--- src/rtl/clock_set_controller.sv ---
// Button front end for the VGA clock: synchronise, debounce, arbitrate hour/min/sec, auto-repeat strobes.
// Optional feature macro: CLOCK_SET_FAST_REPEAT_EN (faster repeat after 8 repeat strobes in one hold).
module clock_set_controller #(
    parameter int DEBOUNCE_CYCLES = 250000,
    parameter int REPEAT_DELAY    = 12500000,
    parameter int REPEAT_RATE     = 2500000
) (
    input  logic clk,
    input  logic reset_n,
    input  logic hour_in,
    input  logic min_in,
    input  logic sec_in,
    input  logic al_in,
    input  logic al_on_off_toggle_in,
    output logic inc_hour_o,
    output logic inc_min_o,
    output logic clr_sec_o,
    output logic sel_alarm_o,
    output logic alarm_en_o
);

    localparam int MAX_A = (DEBOUNCE_CYCLES > REPEAT_DELAY) ? DEBOUNCE_CYCLES : REPEAT_DELAY;
    localparam int MAX_P = (MAX_A > REPEAT_RATE) ? MAX_A : REPEAT_RATE;
    localparam int CNT_W = (MAX_P > 1) ? $clog2(MAX_P) : 1;

    localparam logic [CNT_W-1:0] DB_LAST    = CNT_W'(DEBOUNCE_CYCLES - 1);
    localparam logic [CNT_W-1:0] DELAY_LAST = CNT_W'(REPEAT_DELAY - 1);
    localparam logic [CNT_W-1:0] RATE_LAST  = CNT_W'(REPEAT_RATE - 1);
`ifdef CLOCK_SET_FAST_REPEAT_EN
    localparam int FAST_RATE = (REPEAT_RATE / 4 > 0) ? REPEAT_RATE / 4 : 1;
    localparam logic [CNT_W-1:0] FAST_LAST = CNT_W'(FAST_RATE - 1);
`endif

    localparam int B_HOUR = 0;
    localparam int B_MIN  = 1;
    localparam int B_SEC  = 2;
    localparam int B_TOG  = 3;
    localparam int B_AL   = 4;

    typedef enum logic [1:0] {
        S_IDLE,
        S_HOLD_WAIT,
        S_REPEAT,
        S_WAIT_RELEASE
    } state_t;

    logic [4:0]       w_raw;
    logic [4:0]       r_sync1;
    logic [4:0]       r_sync2;
    logic [4:0]       r_deb;
    logic [4:0]       r_vld;
    logic [3:0]       r_deb_d;
    logic [3:0]       r_vld_d;
    logic [CNT_W-1:0] r_db_cnt [0:4];
    logic [3:0]       w_rise;
    logic             w_held;
    logic [CNT_W-1:0] w_rate_last;

    state_t           r_state;
    logic [2:0]       r_btn;
    logic [CNT_W-1:0] r_rep_cnt;
`ifdef CLOCK_SET_FAST_REPEAT_EN
    logic [3:0]       r_fast_cnt;
`endif

    assign w_raw = {al_in, al_on_off_toggle_in, sec_in, min_in, hour_in};

    // After reset a level must first be seen stable (r_vld) before its edges count, so a
    // button held through reset cannot fire until it is released and pressed again.
    assign w_rise = r_deb[3:0] & ~r_deb_d & r_vld_d;
    assign w_held = |(r_btn & r_deb[2:0]);

`ifdef CLOCK_SET_FAST_REPEAT_EN
    assign w_rate_last = (r_fast_cnt == 4'd8) ? FAST_LAST : RATE_LAST;
`else
    assign w_rate_last = RATE_LAST;
`endif

    always_ff @(posedge clk or negedge reset_n) begin
        if (!reset_n) begin
            r_sync1 <= '0;
            r_sync2 <= '0;
            r_deb   <= '0;
            r_vld   <= '0;
            r_deb_d <= '0;
            r_vld_d <= '0;
            for (int i = 0; i < 5; i++) begin
                r_db_cnt[i] <= '0;
            end
        end else begin
            r_sync1 <= w_raw;
            r_sync2 <= r_sync1;
            r_deb_d <= r_deb[3:0];
            r_vld_d <= r_vld[3:0];
            for (int i = 0; i < 5; i++) begin
                if (r_sync2[i] == r_deb[i]) begin
                    if (r_vld[i]) begin
                        r_db_cnt[i] <= '0;
                    end else if (r_db_cnt[i] >= DB_LAST) begin
                        r_vld[i]    <= 1'b1;
                        r_db_cnt[i] <= '0;
                    end else begin
                        r_db_cnt[i] <= r_db_cnt[i] + 1'b1;
                    end
                end else if (!r_vld[i]) begin
                    r_deb[i]    <= r_sync2[i];
                    r_db_cnt[i] <= '0;
                end else if (r_db_cnt[i] >= DB_LAST) begin
                    r_deb[i]    <= r_sync2[i];
                    r_db_cnt[i] <= '0;
                end else begin
                    r_db_cnt[i] <= r_db_cnt[i] + 1'b1;
                end
            end
        end
    end

    always_ff @(posedge clk or negedge reset_n) begin
        if (!reset_n) begin
            alarm_en_o <= 1'b0;
        end else if (w_rise[B_TOG]) begin
            alarm_en_o <= ~alarm_en_o;
        end
    end

    always_ff @(posedge clk or negedge reset_n) begin
        if (!reset_n) begin
            r_state     <= S_IDLE;
            r_btn       <= '0;
            r_rep_cnt   <= '0;
            inc_hour_o  <= 1'b0;
            inc_min_o   <= 1'b0;
            clr_sec_o   <= 1'b0;
            sel_alarm_o <= 1'b0;
`ifdef CLOCK_SET_FAST_REPEAT_EN
            r_fast_cnt  <= '0;
`endif
        end else begin
            inc_hour_o <= 1'b0;
            inc_min_o  <= 1'b0;
            clr_sec_o  <= 1'b0;
            case (r_state)
                S_IDLE: begin
                    if (w_rise[B_HOUR]) begin
                        r_btn       <= 3'b001;
                        sel_alarm_o <= r_deb[B_AL];
                        inc_hour_o  <= 1'b1;
                        r_rep_cnt   <= '0;
                        r_state     <= S_HOLD_WAIT;
                    end else if (w_rise[B_MIN]) begin
                        r_btn       <= 3'b010;
                        sel_alarm_o <= r_deb[B_AL];
                        inc_min_o   <= 1'b1;
                        r_rep_cnt   <= '0;
                        r_state     <= S_HOLD_WAIT;
                    end else if (w_rise[B_SEC]) begin
                        r_btn       <= 3'b100;
                        sel_alarm_o <= r_deb[B_AL];
                        clr_sec_o   <= ~r_deb[B_AL];
                        r_state     <= S_WAIT_RELEASE;
                    end
                end
                S_HOLD_WAIT: begin
                    if (!w_held) begin
                        r_state <= S_IDLE;
                    end else if (r_rep_cnt >= DELAY_LAST) begin
                        inc_hour_o <= r_btn[B_HOUR];
                        inc_min_o  <= r_btn[B_MIN];
                        r_rep_cnt  <= '0;
                        r_state    <= S_REPEAT;
`ifdef CLOCK_SET_FAST_REPEAT_EN
                        r_fast_cnt <= '0;
`endif
                    end else begin
                        r_rep_cnt <= r_rep_cnt + 1'b1;
                    end
                end
                S_REPEAT: begin
                    if (!w_held) begin
                        r_state <= S_IDLE;
                    end else if (r_rep_cnt >= w_rate_last) begin
                        inc_hour_o <= r_btn[B_HOUR];
                        inc_min_o  <= r_btn[B_MIN];
                        r_rep_cnt  <= '0;
`ifdef CLOCK_SET_FAST_REPEAT_EN
                        if (r_fast_cnt != 4'd8) begin
                            r_fast_cnt <= r_fast_cnt + 1'b1;
                        end
`endif
                    end else begin
                        r_rep_cnt <= r_rep_cnt + 1'b1;
                    end
                end
                S_WAIT_RELEASE: begin
                    if (!w_held) begin
                        r_state <= S_IDLE;
                    end
                end
                default: r_state <= S_IDLE;
            endcase
        end
    end

endmodule

--- config.mk ---
export PLATFORM = ihp-sg13g2
export DESIGN_NAME = clock_set_controller
export DESIGN_NICKNAME = d
export VERILOG_FILES = /design/src/rtl/clock_set_controller.sv
export SDC_FILE = /design/constraint.sdc
export NUM_CORES = 1
export LEC_CHECK = 0
export ABC_AREA = 1
export BUFFER_PORTS_ARGS = -buffer_cell sg13g2_buf_2
export CELL_PAD_IN_SITES_DETAIL_PLACEMENT = 1
export CELL_PAD_IN_SITES_GLOBAL_PLACEMENT = 1
export CORE_AREA = 30 30 235 238
export CTS_CLUSTER_SIZE = 5
export DETAILED_ROUTE_END_ITERATION = 12
export DIE_AREA = 0 0 265 268
export PLACE_DENSITY_LB_ADDON = 0.1
export SKIP_CTS_REPAIR_TIMING = 1
export SYNTH_ARGS = -nofsm -noshare
export SYNTH_HDL_FRONTEND = slang
export SYNTH_SLANG_ARGS = --single-unit
--- constraint.sdc ---
create_clock -name clk -period 3.1 [get_ports clk]
set_input_delay 0.465 -clock clk [delete_from_list [all_inputs] [get_ports clk]]
set_output_delay 0.465 -clock clk [all_outputs]
set_load 0.02 [all_outputs]
==> flow_metrics.env, run 1 <==
export IMPL_grt_usage_pct=3.74
export IMPL_p_leak_nw=1720
export IMPL_p_comb_share_pct=2.0
export IMPL_intPower_mw=4.26
export IMPL_place_hpwl_um=13900
export IMPL_setup_tns_ns=0
export IMPL_synth_area_leaders="dfrbpq_1 60%, nor2_1 7.4%, nor3_1 6.1%"
export IMPL_grt_max_degree=17
export IMPL_dieArea_sq_um=71000
export IMPL_drv_slew=0
export IMPL_min_delay_path_depth=1
export IMPL_seqPwrFrac_pct=53.9
export IMPL_synth_compound_area_share_pct=3.60
export IMPL_power_mw=5.02
export IMPL_antenna_left=0
export IMPL_required_ns=3.35
export IMPL_antenna_found_initial=0
export IMPL_ff2ff_path_depth=15
export IMPL_holdPathEnd="r_sync1[0]"
export IMPL_core_sq_um=41700
export IMPL_synth_comb_area_leader="simple AND/OR/NAND/NOR gates"
export IMPL_crit_top_cell="nand2_1"
export IMPL_antennaDiodeCount=0
export IMPL_numPortBuffers=11
export IMPL_period_share_pct=59.4
export IMPL_setup_violations=0
export IMPL_cts_tree="built"
export IMPL_synth_most_common_cell="dfrbpq_1"
export IMPL_synth_xor_area_share_pct=1.99
export IMPL_root_buffer="buf_8"
export IMPL_viasPerCell=5.84
export IMPL_fmax_ghz=0.543
export IMPL_syn_area_per_cell_sq_um=16.9
export IMPL_synth_top_flop_cell="dfrbpq_1"
export IMPL_wl_per_cell_um=23.0
export IMPL_synth_area_sq_um=12400
export IMPL_pin_count=12
export IMPL_drv_cap=0
export IMPL_synth_seq_cells=152
export IMPL_yosys_area_share_simple_pct=28.3
export IMPL_ir_drop_mv=3.10
export IMPL_fanout_violations=1
export IMPL_power_density_nw_per_um2=353
export IMPL_rows=54
export IMPL_reg2reg_from="r_rep_cnt[1]"
export IMPL_numCtsBuffers=49
export IMPL_synth_common_cells="152 x dfrbpq_1, 127 x nor2_1, 104 x inv_1"
export IMPL_overflow=0
export IMPL_failed_checks="fanout limit"
export IMPL_die_x_um=265
export IMPL_grt_pass1_vias=5421
export IMPL_grt_pass1_wl_um=32200
export IMPL_cp_start_kind="flop"
export IMPL_firstDrtPassIters=4
export IMPL_timing_rr_end="r_rep_cnt[14]"
export IMPL_finalWorstPathRequiredPeriod_ns=1.84
export IMPL_die_h_um=268
export IMPL_clkPwrFrac_pct=44.1
export IMPL_initial_core_util_pct=29.7
export IMPL_switching_share_pct=15.1
export IMPL_relSlewSlack_pct=90.6
export IMPL_tightest_slew_ns=0.237
export IMPL_clk_latency_ns=0.37
export IMPL_drtIter0Drc=137
export IMPL_rsz0062_at_grt="false"
export IMPL_synthMuxAreaShare_pct=0.878
export IMPL_status="finished, violations left"
export IMPL_nets=830
export IMPL_syn_nets=741
export IMPL_synthesis_instances=734
export IMPL_seq_area_frac_synth_pct=60.0
export IMPL_cp_slowest_cell="buf_1"
export IMPL_yosysWarnings=1
export IMPL_clkTransAtPathRegs_ns=0.03
export IMPL_nWellTaps=0
export IMPL_cts_buffer_depth=3
export IMPL_drc=0
export IMPL_final_hold_viol_count=0
export IMPL_r2r_slack_ns=1.26
export IMPL_yosys_area_top_type_share_pct=60.0
export IMPL_hp_start="hour_in"
export IMPL_cts_max_level=5
export IMPL_critPathMaxStageDelay_ns=0.22
export IMPL_hp_class="input port to flop"
export IMPL_yosysTopAreaCell="dfrbpq_1"
export IMPL_vias=4844
export IMPL_endpoint_kind="flop"
export IMPL_p_sw_uw=760
export IMPL_gpl_final_weighted_congestion=0.459
export IMPL_crit_chain="nand2_2 > nor2_1 > nand3_1 > nand3_1 > nand2b_1 > nand2_1 > nand2b_1 > nand2_1 > nand2_1 > nand2_1 > nand2_1 > a21oi_2 > buf_1 > buf_1 > nor2_1"
export IMPL_drive_gt1_share_pct=14.1
export IMPL_crit_arrival_ns=2.09
export IMPL_drt_total_wl_um=19100
export IMPL_critical_path_class="flop to flop"
export IMPL_synth_cell_types=30
export IMPL_critical_path_peak_fanout=8
export IMPL_area_delta_synth_final_pct=14.8
export IMPL_fin_skew_ns=0.00604
export IMPL_cts_num_sinks=152
## how the worst max path moves through the flow
stage	startpoint	slack, ns	endpoint	cells after the start
2_1_floorplan	r_deb[0]	1.73	r_rep_cnt[21]	11
3_3_place_gp	r_rep_cnt[1]	1.32	r_rep_cnt[14]	15
3_5_place_dp	r_rep_cnt[1]	1.24	r_rep_cnt[12]	15
4_1_cts	r_rep_cnt[1]	1.21	r_rep_cnt[12]	15
5_1_grt	r_rep_cnt[1]	1.02	r_rep_cnt[14]	15
6_report	r_rep_cnt[1]	1.26	r_rep_cnt[14]	15
## metal layers
metal   track usage [%]  up-vias  share of wire, %  routed length [um]
Metal1                -     2668                 -                   -
Metal2             8.95     2169                55               10500
Metal3             6.26        7                45                8550
Metal4                0        0              0.18                  34
Metal5                0        -                 0                   0
## kinds of logic after synthesis
family                    Yosys count
and+or+nand+nor                   397
DFF                               152
buffers and inverters             115
AOI/OAI and AO/OA                  47
xor gates and xnor gates           17
muxes                               6
## flip-flops by register name, indices dropped and copies added (netlist names)
signal,flops
r_state,2
alarm_en_o,1
inc_min_o,1
sel_alarm_o,1
r_deb_d,4
r_rep_cnt,24
r_db_cnt,90
r_sync1,5
r_vld_d,4
clr_sec_o,1
r_btn,3
r_deb,5
r_sync2,5
r_vld,5
inc_hour_o,1
## cell usage in the layout (no fill, tap or decap)
cell,instances
dfrbpq_1,152
nor2_1,127
inv_1,112
nor3_1,84
nand2_1,70
buf_1,36
buf_8,33
a21oi_1,21
nand2_2,20
o21ai_1,19
xnor2_1,16
buf_16,16
nand3_1,14
nor2b_2,13
nor3_2,13
nand4_1,12
buf_2,12
nor2b_1,10
nand2b_1,9
nand3b_1,7
nor2_2,7
mux2_1,6
nor4_1,4
and2_1,4
a22oi_1,4
a21o_1,2
inv_2,1
nand2b_2,1
a21oi_2,1
xor2_1,1
or4_1,1
and3_1,1
## area by class of cell
class | count | area, sq um
repair buffers | 48 | 370
inverters | 105 | 573
clock inverters | 8 | 43.5
clock buffers | 49 | 1500
flip-flops and latches | 152 | 7450
fillers | 2898 | 27500
multi-input cells | 467 | 4310
## worst max-delay path, delay by kind of cell, from the launching register on
family	cells	cell delay [ns]
buf+inv	2	0.43
flops	1	0.20
compound gates	1	0.17
simple gates	12	0.94
## metrics by stage
stage	utilization (%)	setup slack, ns	cell area (sq um)	instances	hold slack [ns]
6_report	34.1	1.26	14200	829	0.187
5_1_grt	34.1	1.02	14200	829	0.152
4_1_cts	34.1	1.21	14200	829	0.159
3_5_place_dp	30.4	1.24	12700	772	0.189
3_3_place_gp	30.4	1.32	12700	772	0.188
2_1_floorplan	-	1.73	12400	734	0.184
## power by group through the flow
stage,sequential (mW),combinational [mW],clock [mW]
3_5_place_dp,2.73,0.103,0
5_1_grt,2.71,0.115,2.36
3_3_place_gp,2.73,0.101,0
6_report,2.71,0.100,2.21
2_1_floorplan,2.73,0.0519,0
4_1_cts,2.71,0.104,2.26
Note: power is estimated with default switching activity, not from simulation.
==> inputs of run 2 (changes only) <==
Settings changed: ABC_AREA 1 to 0, CORE_AREA 30 30 235 238 to 30 30 242 245, DIE_AREA 0 0 265 268 to 0 0 272 275.
Clock period 3.1 ns to 1.7 ns, I/O delays scaled along.
==> run 2 against run 1 <==
Effect of this change:
- combinational power increased by 91%
- register-to-register slack got worse by 1.0 ns
- sequential power increased by 83%
- the run still ends with fanout limit unresolved
- flip-flop and latch count unchanged
==> flow_metrics.env, run 2 <==
export IMPL_area_delta_synth_final_pct=10.7
export IMPL_critical_path_class="flop to flop"
export IMPL_drtIter0Drc=176
export IMPL_synthesis_instances=689
export IMPL_synth_area_sq_um=13300
export IMPL_period_share_pct=86.2
export IMPL_fin_area_sq_um=14700
export IMPL_place_hpwl_um=14000
export IMPL_p_sw_mw=1.39
export IMPL_cts_num_sinks=152
export IMPL_vias=4681
export IMPL_intPower_mw=7.80
export IMPL_placed_cell_area_sq_um=13100
export IMPL_cts_buffer_depth=3
export IMPL_tightest_slew_ns=0.358
export IMPL_status="finished, violations left"
export IMPL_setup_tns_ns=0
export IMPL_cp_slowest_cell="and4_1"
export IMPL_fin_skew_ns=0.00436
export IMPL_cts_tree="built"
export IMPL_core_sq_um=44800
export IMPL_critical_path_peak_fanout=8
export IMPL_fmax_ghz=0.682
export IMPL_nets=764
export IMPL_numPortBuffers=11
export IMPL_seq_area_frac_synth_pct=56.0
export IMPL_clkTransAtPathRegs_ns=0.03
export IMPL_p_comb_share_pct=2.1
export IMPL_die_x_um=272
export IMPL_synth_common_cells="152 x dfrbpq_1, 95 x nor2_1, 59 x xor2_1"
export IMPL_mostFrequentLayoutCells="152 x dfrbpq_1, 95 x nor2_1, 59 x xor2_1"
export IMPL_grt_max_degree=17
export IMPL_syn_nets=696
export IMPL_clkPwrFrac_pct=43.8
export IMPL_yosysWarnings=1
export IMPL_largest_registers="r_db_cnt x90, r_rep_cnt x24"
export IMPL_yosys_area_top_type_share_pct=56.0
export IMPL_yosysTopAreaCell="dfrbpq_1"
export IMPL_ir_drop_mv=9.17
export IMPL_synth_most_common_cell="dfrbpq_1"
export IMPL_synth_cell_types=36
export IMPL_synth_top_flop_cell="dfrbpq_1"
export IMPL_endpoint_kind="flop"
export IMPL_relSlewSlack_pct=85.7
export IMPL_antenna_found_initial=0
export IMPL_antenna_left=0
export IMPL_hp_class="flop to flop"
export IMPL_wl_metal4_um=4
export IMPL_seqPwrFrac_pct=54.1
export IMPL_post_route_util_pct=32.9
export IMPL_drv_slew=0
export IMPL_grt_pass1_vias=5188
export IMPL_drt_metal2_wl_um=11100
export IMPL_min_delay_path_depth=0
export IMPL_initial_core_util_pct=29.7
export IMPL_p_leak_nw=1900
export IMPL_synth_area_leaders="dfrbpq_1 56%, xor2_1 6.4%, xnor2_1 5.9%"
export IMPL_ff2ff_path_depth=8
export IMPL_final_hold_viol_count=0
export IMPL_pin_count=12
export IMPL_numCtsBuffers=49
export IMPL_hold_slack_ns=0.190
export IMPL_hp_start="r_sync1[4]"
export IMPL_rsz0062_at_grt="false"
export IMPL_r2r_slack_ns=0.23
export IMPL_holdPathEnd="r_sync2[4]"
export IMPL_grt_pass1_wl_um=32800
export IMPL_fanout_violations=1
export IMPL_finalWorstPathRequiredPeriod_ns=1.47
export IMPL_synth_seq_cells=152
export IMPL_preCtsSetupSlack_ns=0.230
export IMPL_nWellTaps=0
export IMPL_drc=0
export IMPL_wl_per_cell_um=25.6
export IMPL_crit_arrival_ns=1.72
export IMPL_viasPerCell=6.13
export IMPL_timing_rr_end="r_rep_cnt[13]"
export IMPL_antennaDiodeCount=0
export IMPL_crit_chain="and4_1 > nand4_1 > a21oi_2 > nor2_1 > a221oi_1 > buf_2 > buf_1 > nor2_2"
export IMPL_syn_area_per_cell_sq_um=19.3
export IMPL_largest_register="r_db_cnt"
export IMPL_critPathMaxStageDelay_ns=0.24
export IMPL_cts_max_level=5
export IMPL_required_ns=1.95
export IMPL_root_buffer="buf_8"
export IMPL_largest_reg_flops=90
export IMPL_failed_checks="fanout limit"
export IMPL_layout_commonest_cell="dfrbpq_1"
export IMPL_die_h_um=275
export IMPL_drv_cap=0
export IMPL_overflow=0
export IMPL_clk_latency_ns=0.37
export IMPL_route_metal3_wl_um=8460
export IMPL_dieArea_sq_um=74800
export IMPL_reg2reg_from="r_rep_cnt[10]"
export IMPL_setup_violations=0
export IMPL_gpl_final_weighted_congestion=0.459
export IMPL_switching_share_pct=15.1
export IMPL_rows=56
export IMPL_firstDrtPassIters=4
export IMPL_cp_start_kind="flop"
export IMPL_grt_usage_pct=3.63
export IMPL_drive_gt1_share_pct=12.7
export IMPL_drt_total_wl_um=19600
export IMPL_power_density_nw_per_um2=624
export IMPL_fin_ws_ns=0.235
## run 2: cell types whose count changed after synthesis, moves of 12 or more
cell	delta
nand3_1	+23
buf_2	+17
nand2_2	-19
inv_1	-88
nand2_1	-24
nor2_2	+16
nor2_1	-32
and4_1	+21
nor2b_2	-13
xor2_1	+58
nor3_1	-76
xnor2_1	+38
nor3_2	-12
## run 2: cell type report
class	count	area (sq um)
fillers	3072	30100
inverters	16	87.1
clock buffers	49	1500
repair buffers	65	559
clock inverters	8	43.5
flip-flops and latches	152	7450
multi-input cells	473	5080
## run 2: worst max path at each step
stage / slack (ns) / to / startpoint / cells after the start
after detailed placement: 0.23 / r_rep_cnt[13] / r_rep_cnt[10] / 8
after global placement: 0.24 / r_rep_cnt[0] / r_rep_cnt[10] / 8
after floorplan: 0.40 / r_db_cnt[40] / r_db_cnt[24] / 9
final: 0.23 / r_rep_cnt[13] / r_rep_cnt[10] / 8
after CTS: 0.22 / r_rep_cnt[13] / r_rep_cnt[17] / 8
after global routing: 0.05 / r_rep_cnt[13] / r_rep_cnt[13] / 8
## run 2: worst max-delay path, delay by kind of cell, from the launching register on
| family | cells | cell delay, ns |
|---|---|---|
| DFF | 1 | 0.21 |
| buffers and inverters | 2 | 0.37 |
| AOI/OAI and AO/OA | 2 | 0.24 |
| and+or+nand+nor | 4 | 0.52 |
## run 2: layer usage
layer	track usage [%]	part of all wire [%]
Metal2	8.94	57
Metal3	5.86	43
Metal4	0	0.020
Metal5	0	0
## run 2: kinds of logic after synthesis
| logic type | after synthesis | synth area share (%) |
|---|---|---|
| DFF | 152 | 56.0 |
| AOI/OAI and AO/OA | 46 | 3.53 |
| buffers and inverters | 64 | 5.81 |
| muxes | 6 | 0.818 |
| and+or+nand+nor | 308 | 21.5 |
| xor gates and xnor gates | 113 | 12.3 |
## run 2: power by group through the flow
stage	clock network [mW]	registers, mW	logic (mW)
finish	4.02	4.97	0.191
global route	4.28	4.98	0.216
CTS	4.11	4.97	0.192
detailed placement	0	5.01	0.190
global placement	0	5.01	0.185
floorplan	0	5.00	0.107
## run 2: stage by stage
stage / cells / total power [mW]
after floorplan: 689 / 5.11
after global placement: 701 / 5.19
after detailed placement: 701 / 5.20
after CTS: 758 / 9.27
after global routing: 763 / 9.47
final: 763 / 9.19
==> inputs of run 3 (changes only) <==
Settings changed: CORE_AREA 30 30 242 245 to 30 30 283 211, DIE_AREA 0 0 272 275 to 0 0 313 241.
==> run 3 against run 2 <==
Effect of this change:
- the flow still finishes with violations (fanout limit)
- clock power rose by 1%
- non-clock buffer count rose by 2
- routed wire length rose by 3.8%
- first-iteration DRC count fell by 19%
- critical path depth fell by 1
- flip-flop and latch count did not move
- via count rose by 0.56%
- largest power group unchanged
==> flow_metrics.env, run 3 (same netlist as run 2, synthesis figures left out) <==
export IMPL_fin_ws_ns=0.212
export IMPL_drc=0
export IMPL_clk_latency_ns=0.37
export IMPL_preCtsSetupSlack_ns=0.151
export IMPL_cts_num_sinks=152
export IMPL_antenna_left=0
export IMPL_grt_pass1_vias=5321
export IMPL_nets=766
export IMPL_ir_drop_mv=15.7
export IMPL_crit_arrival_ns=1.73
export IMPL_seqPwrFrac_pct=53.9
export IMPL_grt_max_degree=17
export IMPL_core_sq_um=44900
export IMPL_p_sw_mw=1.42
export IMPL_failed_checks="fanout limit"
export IMPL_hp_class="input port to asynchronous set/reset pin"
export IMPL_numPortBuffers=11
export IMPL_root_buffer="buf_8"
export IMPL_tightest_slew_ns=0.345
export IMPL_final_hold_viol_count=0
export IMPL_wl_per_cell_um=26.5
export IMPL_gpl_final_weighted_congestion=0.470
export IMPL_p_leak_nw=1900
export IMPL_largest_register="r_db_cnt"
export IMPL_antennaDiodeCount=0
export IMPL_use_metal3_pct=6.48
export IMPL_drv_cap=0
export IMPL_firstDrtPassIters=4
export IMPL_vias=4707
export IMPL_reg2reg_from="r_rep_cnt[10]"
export IMPL_r2r_slack_ns=0.21
export IMPL_clkPwrFrac_pct=44.0
export IMPL_status="finished, violations left"
export IMPL_setup_violations=0
export IMPL_finalWorstPathRequiredPeriod_ns=1.49
export IMPL_layout_commonest_cell="dfrbpq_1"
export IMPL_fill_cells=3065
export IMPL_grt_pass1_wl_um=33600
export IMPL_drt_total_wl_um=20300
export IMPL_grt_metal2_usage_pct=8.58
export IMPL_die_h_um=241
export IMPL_p_comb_share_pct=2.1
export IMPL_initial_core_util_pct=29.7
export IMPL_viasPerCell=6.15
export IMPL_intPower_mw=7.80
export IMPL_antenna_found_initial=0
export IMPL_required_ns=1.95
export IMPL_fanout_violations=1
export IMPL_grt_usage_pct=3.71
export IMPL_mostFrequentLayoutCells="152 x dfrbpq_1, 95 x nor2_1, 59 x xor2_1"
export IMPL_critical_path_peak_fanout=8
export IMPL_relSlewSlack_pct=86.3
export IMPL_power_density_nw_per_um2=625
export IMPL_busiest_layer="Metal2"
export IMPL_rsz0062_at_grt="false"
export IMPL_metal4_usage_pct=0
export IMPL_fin_area_sq_um=14800
export IMPL_fin_skew_ns=0.00794
export IMPL_nWellTaps=0
export IMPL_power_mw=9.22
export IMPL_drive_gt1_share_pct=13.1
export IMPL_largest_reg_flops=90
export IMPL_switching_share_pct=15.4
export IMPL_period_share_pct=87.5
export IMPL_rows=47
export IMPL_drv_slew=0
export IMPL_pin_count=12
export IMPL_overflow=0
export IMPL_endpoint_kind="flop"
export IMPL_critical_path_class="flop to flop"
export IMPL_timing_rr_end="r_rep_cnt[0]"
export IMPL_area_delta_synth_final_pct=10.9
export IMPL_cp_start_kind="flop"
export IMPL_ff2ff_path_depth=7
export IMPL_hold_slack_ns=0.119
export IMPL_placed_cell_area_sq_um=13100
export IMPL_cts_tree="built"
export IMPL_fmax_ghz=0.672
export IMPL_cts_buffer_depth=3
export IMPL_die_x_um=313
export IMPL_dieArea_sq_um=75400
export IMPL_cp_startpoint="r_rep_cnt[10]"
export IMPL_clkTransAtPathRegs_ns=0.03
export IMPL_largest_registers="r_db_cnt x90, r_rep_cnt x24"
export IMPL_drtIter0Drc=143
export IMPL_cts_max_level=5
export IMPL_place_hpwl_um=14500
export IMPL_setup_tns_ns=0
export IMPL_crit_end="r_rep_cnt[0]"
export IMPL_numCtsBuffers=49
run 3: worst min-delay path by stage:
stage | startpoint | endpoint | depth (start not counted)
2_1_floorplan | r_sync1[0] | r_sync2[0] | 0
3_3_place_gp | r_sync1[4] | r_sync2[4] | 0
3_5_place_dp | r_sync1[4] | r_sync2[4] | 0
4_1_cts | al_on_off_toggle_in | r_sync1[3] | 1
5_1_grt | reset_n | r_db_cnt[7] | 1
6_report | reset_n | r_db_cnt[7] | 1
run 3: layout make-up:
class / instances / area (sq um) / area share, %
clock buffers: 49 / 1500 / 10.2
clock inverters: 8 / 43.5 / 0.295
inverters: 16 / 87.1 / 0.590
multi-input cells: 473 / 5080 / 34.4
flip-flops and latches: 152 / 7450 / 50.5
repair buffers: 67 / 593 / 4.02
run 3: through the flow:
stage,util (%),std cells
after detailed placement,29.3,703
after CTS,32.7,760
after global routing,32.9,765
after global placement,29.3,703
after floorplan,-,689
final,32.9,765
run 3: layer usage:
| layer | routed length, um | up-vias |
|---|---|---|
| Metal5 | 0 | - |
| Metal4 | 35 | 0 |
| Metal3 | 9640 | 9 |
| Metal2 | 10600 | 2145 |
| Metal1 | - | 2553 |
run 3: worst max-delay path: stages, from the launching register on:
cell and delay (ns):
dfrbpq_1 0.21, and4_1 0.24, nand4_1 0.16, a21oi_2 0.09, nor2_1 0.05, a221oi_1 0.31, buf_2 0.24, nor2_1 0.06
run 3: power by group through the flow:
| stage | Combinational (mW) | Clock (mW) | Sequential, mW |
|---|---|---|---|
| 4_1_cts | 0.196 | 4.15 | 4.97 |
| 2_1_floorplan | 0.107 | 0 | 5.00 |
| 6_report | 0.195 | 4.06 | 4.97 |
| 3_5_place_dp | 0.195 | 0 | 5.01 |
| 3_3_place_gp | 0.187 | 0 | 5.01 |
| 5_1_grt | 0.227 | 4.31 | 4.98 |
